===== src/rtl/decomp_pkg.sv =====
// Shared types and defaults for the PC change detector in the decompressor front end.
// Contents:
//   PCD_WIDTH_DEFAULT  default PC width in bits
//   PCD_CNT_W_DEFAULT  default width of the saturating stable-PC counter
//   pcd_state_t        request FSM state encoding
package decomp_pkg;

  localparam int unsigned PCD_WIDTH_DEFAULT = 32;
  localparam int unsigned PCD_CNT_W_DEFAULT = 8;

  typedef enum logic [1:0] {
    EMPTY    = 2'd0,
    IDLE     = 2'd1,
    REQ      = 2'd2,
    REQ_PEND = 2'd3
  } pcd_state_t;

endpackage


===== src/rtl/pc_change_detector_if.sv =====
// Bus between the PC source / fetch stage and the PC change detector.
// Signals:
//   pc_i, pc_valid_i, flush_i  incoming PC stream (source -> detector)
//   req_valid_o, req_pc_o      fetch request (detector -> fetch)
//   req_ready_i                fetch accepts request (fetch -> detector)
//   equal_o, same_cnt_o        PC stability status (detector -> observers)
//   dropped_o                  pending PC overwritten pulse (detector -> observers)
// Modports: master = environment side, slave = detector side.
interface pc_change_detector_if #(
  parameter int unsigned WIDTH = 32,
  parameter int unsigned CNT_W = 8
) ();

  logic [WIDTH-1:0] pc_i;
  logic             pc_valid_i;
  logic             flush_i;
  logic             req_valid_o;
  logic [WIDTH-1:0] req_pc_o;
  logic             req_ready_i;
  logic             equal_o;
  logic [CNT_W-1:0] same_cnt_o;
  logic             dropped_o;

  modport master (
    output pc_i,
    output pc_valid_i,
    output flush_i,
    output req_ready_i,
    input  req_valid_o,
    input  req_pc_o,
    input  equal_o,
    input  same_cnt_o,
    input  dropped_o
  );

  modport slave (
    input  pc_i,
    input  pc_valid_i,
    input  flush_i,
    input  req_ready_i,
    output req_valid_o,
    output req_pc_o,
    output equal_o,
    output same_cnt_o,
    output dropped_o
  );

endinterface


===== src/rtl/pc_change_detector_word_eq.sv =====
// Pure combinational full-width equality cell.
// Ports:
//   a, b  words to compare
//   eq    1 when a == b
module word_eq #(
  parameter int unsigned WIDTH = 32
) (
  input  logic [WIDTH-1:0] a,
  input  logic [WIDTH-1:0] b,
  output logic             eq
);

  assign eq = (a == b);

endmodule


===== src/rtl/pc_change_detector.sv =====
// Registered PC change detector: samples the PC stream, issues a valid/ready fetch
// request for every new PC, buffers one pending PC while a request is stalled, and
// counts how long the PC has been stable.
// Ports:
//   clk    system clock, rising edge
//   rst_n  synchronous active-low reset
//   bus    slave side of pc_change_detector_if (PC stream in, fetch request out,
//          equal/same_cnt/dropped status out)
module pc_change_detector
  import decomp_pkg::*;
#(
  parameter int unsigned WIDTH = PCD_WIDTH_DEFAULT,
  parameter int unsigned CNT_W = PCD_CNT_W_DEFAULT
) (
  input  logic                 clk,
  input  logic                 rst_n,
  pc_change_detector_if.slave  bus
);

  localparam logic [CNT_W-1:0] CNT_MAX = '1;

  pcd_state_t       state_q;
  pcd_state_t       state_d;
  logic [WIDTH-1:0] last_pc_q;
  logic [WIDTH-1:0] pend_pc_q;
  logic [WIDTH-1:0] pend_pc_d;
  logic [WIDTH-1:0] req_pc_q;
  logic [WIDTH-1:0] req_pc_d;
  logic             req_valid_q;
  logic             equal_q;
  logic [CNT_W-1:0] same_cnt_q;
  logic             dropped_q;
  logic             dropped_d;

  logic             pc_eq;
  logic             change;
  logic             hs;

  // Single equality comparator: incoming PC vs last sampled PC.
  word_eq #(
    .WIDTH (WIDTH)
  ) u_pc_eq (
    .a  (bus.pc_i),
    .b  (last_pc_q),
    .eq (pc_eq)
  );

  // EMPTY forces the first valid PC after reset to count as a change.
  assign change = bus.pc_valid_i && ((state_q == EMPTY) || !pc_eq || bus.flush_i);
  assign hs     = req_valid_q && bus.req_ready_i;

  // State register.
  always_ff @(posedge clk) begin
    if (!rst_n) begin
      state_q <= EMPTY;
    end else begin
      state_q <= state_d;
    end
  end

  // Next-state logic.
  always_comb begin
    state_d = state_q;
    unique case (state_q)
      EMPTY: begin
        if (change) state_d = REQ;
      end
      IDLE: begin
        if (change) state_d = REQ;
      end
      REQ: begin
        if (hs && !change)      state_d = IDLE;
        else if (!hs && change) state_d = REQ_PEND;
      end
      REQ_PEND: begin
        if (hs && !change) state_d = REQ;
      end
      default: state_d = EMPTY;
    endcase
  end

  // Output / datapath next values: request PC, pending PC, drop pulse.
  always_comb begin
    req_pc_d  = req_pc_q;
    pend_pc_d = pend_pc_q;
    dropped_d = 1'b0;
    unique case (state_q)
      EMPTY, IDLE: begin
        if (change) req_pc_d = bus.pc_i;
      end
      REQ: begin
        if (hs && change)       req_pc_d  = bus.pc_i;
        else if (!hs && change) pend_pc_d = bus.pc_i;
      end
      REQ_PEND: begin
        if (hs) begin
          req_pc_d = pend_pc_q;
          if (change) pend_pc_d = bus.pc_i;
        end else if (change) begin
          // Newest PC wins; the older pending one is lost.
          pend_pc_d = bus.pc_i;
          dropped_d = 1'b1;
        end
      end
      default: ;
    endcase
  end

  // Registered outputs, PC history and stability counter.
  always_ff @(posedge clk) begin
    if (!rst_n) begin
      last_pc_q   <= '0;
      pend_pc_q   <= '0;
      req_pc_q    <= '0;
      req_valid_q <= 1'b0;
      equal_q     <= 1'b0;
      same_cnt_q  <= '0;
      dropped_q   <= 1'b0;
    end else begin
      req_pc_q    <= req_pc_d;
      pend_pc_q   <= pend_pc_d;
      dropped_q   <= dropped_d;
      req_valid_q <= (state_d == REQ) || (state_d == REQ_PEND);
      if (bus.pc_valid_i) begin
        last_pc_q <= bus.pc_i;
        equal_q   <= !change;
        if (change) begin
          same_cnt_q <= '0;
        end else if (same_cnt_q != CNT_MAX) begin
          same_cnt_q <= same_cnt_q + CNT_W'(1);
        end
      end
    end
  end

  assign bus.req_valid_o = req_valid_q;
  assign bus.req_pc_o    = req_pc_q;
  assign bus.equal_o     = equal_q;
  assign bus.same_cnt_o  = same_cnt_q;
  assign bus.dropped_o   = dropped_q;

endmodule


===== src/flat_wrapper.sv =====
// flat-port wrapper written by rule: the top's interface ports become plain ports
module pc_change_detector_flat import decomp_pkg::*;
#(
  parameter int unsigned WIDTH = PCD_WIDTH_DEFAULT,
  parameter int unsigned CNT_W = PCD_CNT_W_DEFAULT
)
  (clk, rst_n, bus_pc_i, bus_pc_valid_i, bus_flush_i, bus_req_ready_i, bus_req_valid_o, bus_req_pc_o, bus_equal_o, bus_same_cnt_o, bus_dropped_o);
  pc_change_detector_if #(.WIDTH(WIDTH), .CNT_W(CNT_W)) bus_i ();
  input  logic clk;
  input  logic rst_n;
  input wire logic [$bits(bus_i.pc_i)-1:0] bus_pc_i;
  input wire logic [$bits(bus_i.pc_valid_i)-1:0] bus_pc_valid_i;
  input wire logic [$bits(bus_i.flush_i)-1:0] bus_flush_i;
  input wire logic [$bits(bus_i.req_ready_i)-1:0] bus_req_ready_i;
  output wire logic [$bits(bus_i.req_valid_o)-1:0] bus_req_valid_o;
  output wire logic [$bits(bus_i.req_pc_o)-1:0] bus_req_pc_o;
  output wire logic [$bits(bus_i.equal_o)-1:0] bus_equal_o;
  output wire logic [$bits(bus_i.same_cnt_o)-1:0] bus_same_cnt_o;
  output wire logic [$bits(bus_i.dropped_o)-1:0] bus_dropped_o;
  assign bus_i.pc_i = bus_pc_i;
  assign bus_i.pc_valid_i = bus_pc_valid_i;
  assign bus_i.flush_i = bus_flush_i;
  assign bus_i.req_ready_i = bus_req_ready_i;
  assign bus_req_valid_o = bus_i.req_valid_o;
  assign bus_req_pc_o = bus_i.req_pc_o;
  assign bus_equal_o = bus_i.equal_o;
  assign bus_same_cnt_o = bus_i.same_cnt_o;
  assign bus_dropped_o = bus_i.dropped_o;
  pc_change_detector #(.WIDTH(WIDTH), .CNT_W(CNT_W)) u_core (.clk(clk), .rst_n(rst_n), .bus(bus_i));
endmodule

===== config.mk =====
export PLATFORM = asap7
export DESIGN_NAME = pc_change_detector_flat
export DESIGN_NICKNAME = d
export VERILOG_FILES = /design/src/rtl/decomp_pkg.sv /design/src/rtl/pc_change_detector_if.sv /design/src/rtl/pc_change_detector_word_eq.sv /design/src/rtl/pc_change_detector.sv /design/src/flat_wrapper.sv
export SDC_FILE = /design/constraint.sdc
export NUM_CORES = 1
export LEC_CHECK = 0
export BUFFER_PORTS_ARGS = -buffer_cell BUFx4_ASAP7_75t_R
export CELL_PAD_IN_SITES_DETAIL_PLACEMENT = 2
export CELL_PAD_IN_SITES_GLOBAL_PLACEMENT = 2
export CORE_ASPECT_RATIO = 2
export CORE_MARGIN = 1.5
export CORE_UTILIZATION = 25
export CORNER = TC
export DETAILED_ROUTE_END_ITERATION = 7
export PLACE_DENSITY = 0.58
export SLEW_MARGIN = 0
export SYNTH_ARGS = -nofsm -noshare
export SYNTH_HDL_FRONTEND = slang
export SYNTH_SLANG_ARGS = --single-unit

===== constraint.sdc =====
# times in ps, capacitances in fF
create_clock -name clk -period 460 [get_ports clk]
set_clock_uncertainty 5 [all_clocks]
set_input_delay 92 -clock clk [delete_from_list [all_inputs] [get_ports clk]]
set_output_delay 92 -clock clk [all_outputs]
set_load 1 [all_outputs]

=== Word-level counts from Yosys, hierarchy flattened ===
Cells that the tools add are included.

* Flip-flop bits (word level): 109
* Input bits: 37
* Output and inout bits: 43

* Add/sub/neg operators: 1
* Eq/ne operators: 13
* Mux-type cells: 15
* Bitwise logic cells: 2
* Reduce and logical (&&, ||, !) cells: 19

{| class="wikitable"
|+ Operators with widths
! cell !! number
|-
| $mux W32 || 5
|-
| $pmux W32 S3 || 1
|-
| $pmux W32 S2 || 1
|-
| $eq A32 B32 Y1 || 1
|-
| $mux W8 || 2
|-
| $ne A2 B1 Y1 const B || 5
|-
| $add A8 B1 Y8 const B || 1
|-
| $eq A2 B2 Y1 const B || 4
|-
| $mux W2 || 4
|-
| $ne A8 B8 Y1 const B || 1
|-
| $pmux W2 S3 || 1
|-
| $logic_and A1 B1 Y1 || 5
|-
| $reduce_and A4 Y1 || 1
|-
| $reduce_bool A2 Y1 || 2
|-
| $logic_not A1 Y1 || 3
|-
| $logic_or A1 B1 Y1 || 3
|-
| $reduce_and A3 Y1 || 1
|-
| $reduce_or A3 Y1 || 1
|-
| $eq A2 B1 Y1 const B || 1
|-
| $logic_not A2 Y1 || 1
|-
| $ne A2 B2 Y1 const B || 1
|-
| $not A1 Y1 || 2
|-
| $reduce_and A2 Y1 || 1
|-
| $reduce_or A2 Y1 || 1
|-
| $mux W1 || 1
|}

=== Longest topological paths before layout ===
Gate-level depths: netlist (run 1).

* Depth after elaboration: 11
* Depth in mapped cells: 8
* Mapped depth without buffers: 6

=== Cells and area by module ===
From an unflattened synthesis (run 1), not the netlist that was laid out.

* Cell total of the unflattened synthesis: 572
* Area, all modules: 74.956 um^2

{| class="wikitable"
|+ By module, submodules not included
! module !! times used !! cells an instance !! area an instance (um^2) !! seq. area each (um^2)
|-
| pc_change_detector || 1 || 530 || 68.716 || 31.493
|-
| word_eq || 1 || 42 || 6.240 || 0.000
|}

=== Least setup slack after synthesis (run 1) ===
OpenSTA, ideal clock, no wires.

* Path kind: input to register
* Start point: input bus_pc_i[7]
* End point: register u_core.req_pc_q[10] (netlist: u_core.bus.req_pc_o[10])
* Library setup time: 20.1 ps
* Arrival: 329.0 ps
* Data required time: 434.9 ps
* Setup slack: 105.8 ps
* Cell stages on the path: 8
* Buffers on the path: 2
* Cells stage by stage: XNOR2x2 OR3x1 OR3x1 OR5x1 BUFx6f NAND2x2 BUFx6f OA211x2

* Cells in the longest elaborated chain, start to end: 8
* Elaborated cells on any way between the ends: 9
* Those cells by class: eq/ne: 3; reduce/logical: 6

{| class="wikitable"
|+ Ends and longest elaborated chain
! item !! line !! text
|-
| start: declaration || flat_wrapper.sv:11 || <nowiki>input wire logic [$bits(bus_i.pc_i)-1:0] bus_pc_i;</nowiki>
|-
| $eq A32 B32 Y1 (*) || pc_change_detector_word_eq.sv:13 || <nowiki>assign eq = (a == b);</nowiki>
|-
| $logic_not A1 Y1 (*) || pc_change_detector.sv:49 || <nowiki>assign change = bus.pc_valid_i && ((state_q == EMPTY) || !pc_eq || bus.flush_i);</nowiki>
|-
| $logic_or A1 B1 Y1 (*) (2 in a row) || pc_change_detector.sv:49 ||
|-
| $logic_and A1 B1 Y1 (*) || pc_change_detector.sv:49 ||
|-
| $logic_and A1 B1 Y1 || pc_change_detector.sv:92 || <nowiki>if (hs && change) req_pc_d = bus.pc_i;</nowiki>
|-
| $ne A2 B1 Y1 (no line) || - ||
|-
| $reduce_and A3 Y1 (no line) (*) || - ||
|-
| end signal: assignment || pc_change_detector.sv:120 || <nowiki>req_pc_q <= req_pc_d;</nowiki>
|-
| end: declaration || pc_change_detector.sv:27 || <nowiki>logic [WIDTH-1:0] req_pc_q;</nowiki>
|}

Every way passes the cells marked *; elsewhere a longest branch is shown, timed or not.
A chain may end at the register's enable or synchronous reset.

=== Worst setup path after layout (run 1) ===
* Start point: register u_core.req_valid_q (netlist: u_core.bus.req_valid_o)
* End point: register u_core.req_pc_q[9] (netlist: u_core.bus.req_pc_o[9])

* Cells in the longest elaborated chain, start to end: 4
* Elaborated cells on any way between the ends: 5
* Those cells by class: eq/ne: 2; reduce/logical: 3

{| class="wikitable"
|+ Ends and longest elaborated chain
! item !! line !! text
|-
| start: declaration || pc_change_detector.sv:29 || <nowiki>logic req_valid_q;</nowiki>
|-
| start signal: assignment || pc_change_detector.sv:123 || <nowiki>req_valid_q <= (state_d == REQ) || (state_d == REQ_PEND);</nowiki>
|-
| $logic_and A1 B1 Y1 (*) || pc_change_detector.sv:50 || <nowiki>assign hs = req_valid_q && bus.req_ready_i;</nowiki>
|-
| $logic_and A1 B1 Y1 || pc_change_detector.sv:92 ||
|-
| $ne A2 B1 Y1 (no line) || - ||
|-
| $reduce_and A3 Y1 (no line) (*) || - ||
|}

Marks and branches as above.

==> results of run 1 <==
## cell usage after synthesis (all sizes together)
| cell type | n | share of area, % |
|---|---|---|
| AND3 | 4 | 0.46 |
| DFFHQN | 108 | 41 |
| INV | 83 | 4.7 |
| OR2 | 2 | 0.23 |
| AND4 | 6 | 0.80 |
| OAI21 | 4 | 0.61 |
| OR4 | 40 | 5.3 |
| OA211 | 98 | 15 |
| BUF | 49 | 5.8 |
| NOR3 | 4 | 0.84 |
| AO221 | 2 | 0.38 |
| AOI21 | 1 | 0.15 |
| OR3 | 8 | 0.91 |
| OAI22 | 3 | 0.57 |
| AO22 | 4 | 0.69 |
| NOR2 | 4 | 0.46 |
| AND2 | 32 | 3.7 |
| AOI22 | 1 | 0.19 |
| AO21 | 69 | 7.9 |
| OR5 | 1 | 0.15 |
| AND5 | 1 | 0.38 |
| XNOR2 | 17 | 3.8 |
| XOR2 | 8 | 1.7 |
| NAND2 | 36 | 4.2 |
## power by group through the flow
stage	clock network [mW]	registers [mW]	logic (mW)
global route	0.217	0.308	0.117
detailed placement	0	0.318	0.112
CTS	0.208	0.308	0.112
floorplan	0	0.317	0.0769
finish	0.205	0.307	0.110
global placement	0	0.318	0.111
## logic make-up (layout without fill, tap and decap cells)
family                    count (synthesis)  after routing  share of synthesized area [%]
AOI/OAI and AO/OA                       182            182                           25.4
buffers and inverters                   132            188                           10.5
xor gates and xnor gates                 25             25                           5.49
and+or+nand+nor                         138            138                           17.4
DFF                                     108            108                           41.2
## critical path, cell delays in order, from the launching register on
cell and delay [ps]:
DFFHQNx1 72, AO22x1 39, OR4x1 45, OR3x1 34
OR5x1 55, BUFx3 51, AO21x1 34, OA211x2 36
## metal layers
layer  vias up  track usage, %
M1        2110               -
M3         159            12.6
M5           0            2.04
M7           -               0
M4          46            1.67
M6           0               0
M2        3047            11.7
## through the flow
| stage | worst slack, ps | hold slack, ps | utilization [%] |
|---|---|---|---|
| after CTS | 72.3 | 58.2 | 29.5 |
| after global placement | 36.0 | 64.7 | 28.6 |
| after detailed placement | 32.2 | 66.8 | 28.6 |
| final | 75.1 | 60.4 | 29.5 |
| after global routing | 67.2 | 58.1 | 29.5 |
| after floorplan | 106 | 62.2 | - |
## path summary, 6_finish.rpt
kind	from	to	slack, ps	cells after the start
worst min-delay path	bus_req_ready_i	u_core.bus.dropped_o	60	3
worst max register to register	u_core.bus.req_valid_o	u_core.bus.req_pc_o[9]	75	7
worst max-delay path	u_core.bus.req_valid_o	u_core.bus.req_pc_o[9]	75	7
worst min register to register	u_core.bus.same_cnt_o[6]	u_core.bus.same_cnt_o[6]	67	2
## layout make-up
class / instances / share of cell area, %
Clock inverter: 2 / 0.164
Sequential cell: 108 / 35.3
Clock buffer: 14 / 2.78
Tap cell: 182 / 5.96
Multi-Input combinational cell: 345 / 41.5
Inverter: 83 / 4.11
Timing Repair Buffer: 89 / 10.2
## registers in the layout (all words and copies together) (netlist names)
signal and cells:
u_core.state_q 1, u_core.bus.req_valid_o 1, u_core.pend_pc_q 32, u_core.bus.req_pc_o 32
u_core.bus.same_cnt_o 8, u_core.bus.equal_o 1, u_core.bus.dropped_o 1, u_core.last_pc_q 32
## placed cells by master, fill, tap and decap left out, drive strengths merged
cell	n
AND4	6
AOI21	1
OR3	8
NOR2	4
AO22	4
NOR3	4
XNOR2	17
AND3	4
AND5	1
NAND2	36
OR5	1
XOR2	8
AO21	69
OR2	2
DFFHQN	108
OAI22	3
AO221	2
AOI22	1
BUF	103
INV	85
OR4	40
OA211	98
OAI21	4
AND2	32
==> impl_results.md, run 1 <==
* Outcome: finished clean
* Post-CTS Hold Buffers at 0
* Final Instance Area at 89.1 um^2
* Ys Warns at 1
* DRT antenna net count at 0
* Clk buf depth at 2
* Ant diodes at 0
* Layout cell share with drive strength beyond 1 at 39.3%
* PwrDens at 6980 mW/mm^2
* Fin. Hold Viols at 0
* Total Neg Setup Slack at 0 ps
* Synth Register Bits at 108
* Hold crit path type: input port to register
* Logic pwr share at 17.7%
* Later-pin clock latency in the skew report at 58 ps
* Die H at 27.7 um
* Final Cycle Share at 83.7%
* Power, Total at 0.622 mW
* Final std cells w/o fill at 823
* Post-DP HPWL at 1420 um
* Vias per cell at 6.52
* Setup-failing EPs final at 0
* Unique masters post-synth at 28
* Root Buffer: BUFx8
* DIE AREA at 426 um^2
* Starting density of the core at 25.3%
* Setup Crit Path Kind: register to register
* Vias at 5,362
* Area grow syn2layout at 16.4%
* RSZ-0062 raised after global routing: no
* I/O pin total at 80
* CTS tree: built
* PortBufs at 79
* Vias in the first global route at 5,466
* Fmax at 2600 MHz
* H-Tree Depth at 3
* Core area at 303 um^2
* Area of the multi-input gates at 37.0 um^2
* M3 WL at 1060 um
* Cell area after placement at 86.5 um^2
* Critical path arrival at 431 ps
* Sw frac at 25.2%
* Max-slew violations at 0
* Register area at 31.5 um^2
* TritonCTS Sinks at 108
* Largest net degree at the start of global routing at 109
* Top Layer Used: M5
* Clock power share at 32.9%
* CP endpoint kind: register
* Synth Cell Area at 76.5 um^2
* Die width at 15.4 um
* Grt total ovfl at 0
* Post-Syn Instances at 585
* FILL cells at 1,608
* DR WL M4 at 98 um
* Register share of total power at 49.4%
* WL/cell at 2.44 um
* Sequential cell area fraction in the yosys report at 41.2%
* M2 wire length at 773 um
* Max-cap viol count at 0
* Setup bufs post-CTS at 0
* Final wirelength at 2010 um
* Peak supply drop at 1.55 mV
* Final nets at 673
* First-pass GRT wire length at 3050 um
* Worst-path clk slew at 20 ps
* # rows at 91
* Initial DRC Count at 143
* Leakage at 76.9 nW
* Clock period minus worst slack at 385 ps
* P_int at 0.465 mW
* Max-slew headroom at 44.8%
* Total global-route track usage at 5.81%
* Placed cell count at 807
* CP startpoint kind: register
* Drt pass-1 iters at 3
* CTS Buf Count at 9
* Syn Area/Cell at 0.131 um^2
* WP data required at 506 ps
* Drt drc at 0
* Gates resized, CTS repair at 0
* Net switching power at 0.157 mW
* Worst-margin pin slew at 177 ps
* GPL Wtd Cong at 0.546
* CP max FO at 32
* Syn Nets at 622
No activity file was read; power rests on OpenSTA's default activity.
==> inputs of run 2 (changes only) <==
- ABC_AREA: unset -> 1
- PLACE_DENSITY: 0.58 -> 0.57
- clock period: 460 -> 380 ps (I/O delays scaled with it)
==> run 2 against run 1 <==
Final cell count up 8.3%; setup slack lost 47 ps; register-to-register slack got worse by 47 ps; highest routed layer unchanged; critical endpoint is now u_core.bus.same_cnt_o[5]; critical path depth increased by 3; global-route usage down 0.79 points.
==> impl_results.md, run 2 <==
* Worst-margin pin slew at 129 ps
* Worst-path clk slew at 22 ps
* Syn Area/Cell at 0.136 um^2
* Fraction of synthesized cell area in xor and xnor cells at 6.80%
* CP max FO at 11
* PwrDens at 8380 mW/mm^2
* Drt pass-1 iters at 3
* Final Instance Area at 100 um^2
* Max-cap viol count at 0
* Total Neg Setup Slack at 0 ps
* Core area at 337 um^2
* # rows at 96
* Prevailing post-synth register cell: DFFHQNx1
* Post-synthesis adder-cell area fraction at 0%
* Cell area after placement at 97.0 um^2
* GPL Wtd Cong at 0.502
* Die width at 16.1 um
* WL/cell at 2.10 um
* Starting density of the core at 25.3%
* Total global-route track usage at 5.02%
* Later-pin clock latency in the skew report at 60 ps
* Post-synthesis compound-gate area fraction at 20.8%
* CTS tree: built
* Post-CTS Hold Buffers at 0
* WP data required at 427 ps
* Cell taking the most area after synthesis: DFFHQNx1
* Final nets at 731
* Syn Nets at 665
* Clk buf depth at 2
* Synth Cell Area at 85.5 um^2
* Top post-synthesis cells by count: 108 x DFFHQNx1, 88 x NOR2x1, 68 x OAI21x1
* Most area-consuming cells after synthesis: DFFHQNx1 37%, OAI21x1 9.3%, NOR2x1 9.0%
* Outcome: finished clean
* Crit path cell chain: NOR2x1 > NAND2x1 > NOR2x1 > NAND2x1 > NOR2x1 > NAND2x1 > OA21x2 > NOR2x1 > NAND2x1 > AOI21x1
* CP Depth at 10
* Drt drc at 0
* Post-Syn Instances at 628
* Die H at 29.2 um
* Fin. Hold Viols at 0
* Area grow syn2layout at 17.1%
* Final Cycle Share at 92.7%
* Max incr delay on CP at 66 ps
* Vias per cell at 5.75
* TritonCTS Sinks at 108
* Critical path arrival at 399 ps
* Max-slew headroom at 59.7%
* Share of the synthesized area in the top cell type at 36.8%
* RSZ-0062 raised after global routing: no
* M2 Resource Use GR at 10.1%
* Critical path's slowest cell: DFFHQNx1
* First-pass GRT wire length at 2980 um
* CP endpoint kind: register
* CP startpoint kind: register
* Sequential cell area fraction in the yosys report at 36.8%
* Setup-failing EPs final at 0
* Peak supply drop at 3.03 mV
* Most Crowded Layer GR: M3
* Max-slew violations at 0
* Setup Crit Path Kind: register to register
* Ys Warns at 1
* Most frequent cells in the layout: 108 x DFFHQNx1, 88 x NOR2x1, 79 x BUFx4, 68 x OAI21x1, 63 x NAND2x1
* DIE AREA at 469 um^2
* Fmax at 2840 MHz
* CP top delay family: simple AND/OR/NAND/NOR gates
* Grt total ovfl at 0
* DRT antenna net count at 0
* PortBufs at 79
* Root Buffer: BUFx8
* Hold Crit Depth at 3
* Final core occ at 29.7%
* Synth Register Bits at 108
* Pre-CTS setup slack at 5.61 ps
* Largest net degree at the start of global routing at 66
* CTS Buf Count at 9
* Fraction of registers with async set/reset at 0%
* Leakage at 84.1 nW
* Unique masters post-synth at 26
* Most frequent cell after synthesis: DFFHQNx1
* Hold crit path type: input port to register
* Slack of the critical path at 27.9 ps
* Buffers & Inverters on Critical Path at 0
* Vias at 5,125
* Reg2reg path depth at 10
* Post-DP HPWL at 1380 um
* Final wirelength at 1870 um
* H-Tree Depth at 3
* Global routing M3 resource utilization at 10.7%
* Commonest non-fill, non-tap cell in the layout: DFFHQNx1
* Simple-gate area share of the yosys netlist at 28.1%
* Clock period minus worst slack at 352 ps
* Vias in the first global route at 5,384
* Largest family of logic cells by synthesized area: simple AND/OR/NAND/NOR gates
* Initial DRC Count at 82
* Ant diodes at 0
* I/O pin total at 80
* FILL cells at 1,779
* Gates resized, CTS repair at 0
* Setup bufs post-CTS at 0
* Layout cell share with drive strength beyond 1 at 38.3%
* M4 track demand over resource at 1.54%
## run 2: cell types whose count changed in the layout (fill, tap and decap cells not counted), sizes merged, moves of 12 or more
cell	change
AOI21	+40
OA211	-66
NAND2	+28
INV	-31
AND2	+25
OR4	-40
AO21	-69
NOR2	+104
OAI21	+64
OA21	+12
## run 2: area by class of cell
cell class	instances	area, um^2	area share, %
Clock buffer	14	2.97	2.97
Clock inverter	2	0.175	0.175
Multi-Input combinational cell	430	47.6	47.6
Timing Repair Buffer	93	9.93	9.91
Inverter	52	2.35	2.34
Sequential cell	108	31.5	31.4
Tap cell	192	5.60	5.59
## run 2: path summary, 6_finish.rpt
check | start | end | slack [ps]
max reg2reg | u_core.bus.same_cnt_o[0] | u_core.bus.same_cnt_o[5] | 28
min reg2reg | u_core.bus.same_cnt_o[6] | u_core.bus.same_cnt_o[6] | 48
max | u_core.bus.same_cnt_o[0] | u_core.bus.same_cnt_o[5] | 28
min | bus_pc_i[0] | u_core.pend_pc_q[0] | 43
## run 2: cell families after synthesis
group                     count (synthesis)
AOI/OAI and AO/OA                       154
xor gates and xnor gates                 36
buffers and inverters                    90
DFF                                     108
and+or+nand+nor                         240
## run 2: worst min-delay path: stages
cell and delay [ps]:
BUFx4 25, OAI21x1 13, NOR2x1 9
## run 2: layer usage
| metal | routed length (um) | vias up |
|---|---|---|
| M1 | - | 2123 |
| M2 | 735 | 2839 |
| M3 | 982 | 122 |
| M4 | 87 | 41 |
| M5 | 65 | 0 |
| M6 | 0 | 0 |
| M7 | 0 | - |
## run 2: through the flow
step	hold slack, ps	total power [mW]	instances
floorplan	46.6	0.523	628
global placement	48.1	0.566	875
detailed placement	48.5	0.569	875
CTS	41.0	0.851	891
global route	39.6	0.868	891
finish	43.5	0.839	891
## run 2: where the power goes
group          switching, mW  internal, mW
Combinational         0.0875        0.0889
Sequential            0.0137         0.362
Clock                  0.124         0.163
==> inputs of run 3 (changes only) <==
- CORE_ASPECT_RATIO: 2 -> 1.25
- HOLD_SLACK_MARGIN: unset -> 6.0
==> run 3 against run 2 <==
Hold slack got worse by 14 ps; register-to-register slack improved by 2 ps; count of clock-buffer cells in the layout rose by 1; total power fell by 10%; critical path type unchanged.
==> impl_results.md, run 3 (same netlist as run 2, synthesis figures left out) <==
* Layout cell share with drive strength beyond 1 at 38.5%
* DRT antenna net count at 0
* Later-pin clock latency in the skew report at 70 ps
* Drt drc at 0
* Register share of total power at 49.7%
* Setup-failing EPs final at 0
* Largest net degree at the start of global routing at 41
* Slack of the critical path at 29.4 ps
* TritonCTS Sinks at 108
* Hold crit path type: input port to register
* Fin. Hold Viols at 0
* Worst-path clk slew at 32 ps
* Clk buf depth at 2
* Root Buffer: BUFx4
* Max-slew headroom at 45.7%
* Max-cap viol count at 0
* PortBufs at 79
* Final std cells w/o fill at 853
* Net switching power at 0.216 mW
* Post-CTS Hold Buffers at 0
* Max incr delay on CP at 68 ps
* Final wirelength at 1780 um
* Core area at 339 um^2
* Final Cycle Share at 92.3%
* Post-DP HPWL at 1340 um
* Final hold slack at 29.9 ps
* CP top delay family: simple AND/OR/NAND/NOR gates
* Peak supply drop at 1.56 mV
* I/O pin total at 80
* CP max FO at 11
* CP endpoint kind: register
* Clock power share at 27.0%
* RSZ-0062 raised after global routing: no
* Pre-CTS setup slack at 9.96 ps
* Vias at 5,148
* WP data required at 442 ps
* Total Neg Setup Slack at 0 ps
* Most frequent cells in the layout: 108 x DFFHQNx1, 88 x NOR2x1, 88 x BUFx4, 68 x OAI21x1, 63 x NAND2x1
* H-Tree Depth at 3
* Final nets at 733
* CTS tree: built
* Setup bufs post-CTS at 0
* Register area at 31.5 um^2
* Die H at 23.7 um
* Leakage at 81.9 nW
* Drt pass-1 iters at 4
* Sw frac at 28.7%
* Critical path's slowest cell: DFFHQNx1
* GPL Wtd Cong at 0.508
* PwrDens at 7710 mW/mm^2
* WL/cell at 2.09 um
* Vias in the first global route at 5,444
* Die width at 19.5 um
* FILL cells at 1,795
* Gates resized, CTS repair at 0
* CP startpoint kind: register
* Critical path arrival at 413 ps
* Max-slew violations at 0
* Initial DRC Count at 75
* Ant diodes at 0
* Area of the multi-input gates at 47.6 um^2
* Total global-route track usage at 4.88%
* Outcome: finished clean
* Setup Crit Path Kind: register to register
* Fmax at 2850 MHz
* Crit path cell chain: NOR2x1 > NAND2x1 > NOR2x1 > NAND2x1 > NOR2x1 > NAND2x1 > OA21x2 > NOR2x1 > NAND2x1 > AOI21x1
* Grt total ovfl at 0
* Worst-margin pin slew at 174 ps
* Buffers & Inverters on Critical Path at 0
* Logic pwr share at 23.3%
* Placed cell count at 837
* Starting density of the core at 25.2%
* Power, Total at 0.755 mW
* # rows at 76
* Commonest non-fill, non-tap cell in the layout: DFFHQNx1
* DIE AREA at 463 um^2
* Area grow syn2layout at 14.4%
* P_int at 0.538 mW
* Reg2reg setup slack at 29 ps
* Vias per cell at 6.04
* Clock period minus worst slack at 351 ps
* First-pass GRT wire length at 2870 um
* CTS Buf Count at 9
==> run 3: changes by cell type in the layout (fill, tap and decap cells not counted), sizes merged <==
| cell | previous run | this run |
|---|---|---|
| BUF | 107 | 110 |
| INV | 54 | 53 |
==> run 3: tightest hold or removal path, stage by stage <==
cell and delay, ps:
BUFx4 24, OAI21x1 13, NOR2x1 10
==> run 3: path summary, 6_finish.rpt <==
path                             from                        to  depth (start not counted)
max          u_core.bus.same_cnt_o[1]  u_core.bus.same_cnt_o[4]                         10
max reg2reg  u_core.bus.same_cnt_o[1]  u_core.bus.same_cnt_o[4]                         10
min                       bus_pc_i[0]       u_core.pend_pc_q[0]                          3
min reg2reg  u_core.bus.same_cnt_o[6]  u_core.bus.same_cnt_o[6]                          1
==> run 3: power groups by stage <==
stage	Combinational, mW	Sequential (mW)	Clock (mW)
2_1_floorplan	0.135	0.388	0
3_3_place_gp	0.177	0.389	0
3_5_place_dp	0.179	0.389	0
4_1_cts	0.180	0.375	0.212
5_1_grt	0.187	0.376	0.221
6_report	0.176	0.375	0.204
==> run 3: stage by stage <==
stage | area [um^2] | utilization (%)
6_report | 97.8 | 28.8
5_1_grt | 97.8 | 28.8
4_1_cts | 97.8 | 28.8
3_5_place_dp | 95.9 | 28.3
3_3_place_gp | 95.9 | 28.3
2_1_floorplan | 85.5 | -
==> run 3: cell type report <==
class	instances	area share, %
Multi-Input combinational cell	430	48.7
Inverter	52	2.40
Timing Repair Buffer	95	10.2
Tap cell	152	4.53
Clock buffer	15	1.83
Sequential cell	108	32.2
Clock inverter	1	0.119
==> run 3: per-layer routing <==
metal / vias to the layer above / global-route usage, % / wire, um
M5: 0 / 1.97 / 75
M7: - / 0 / 0
M1: 2130 / - / -
M3: 131 / 10.1 / 881
M4: 59 / 1.55 / 91
M6: 0 / 0 / 0
M2: 2828 / 10.2 / 732
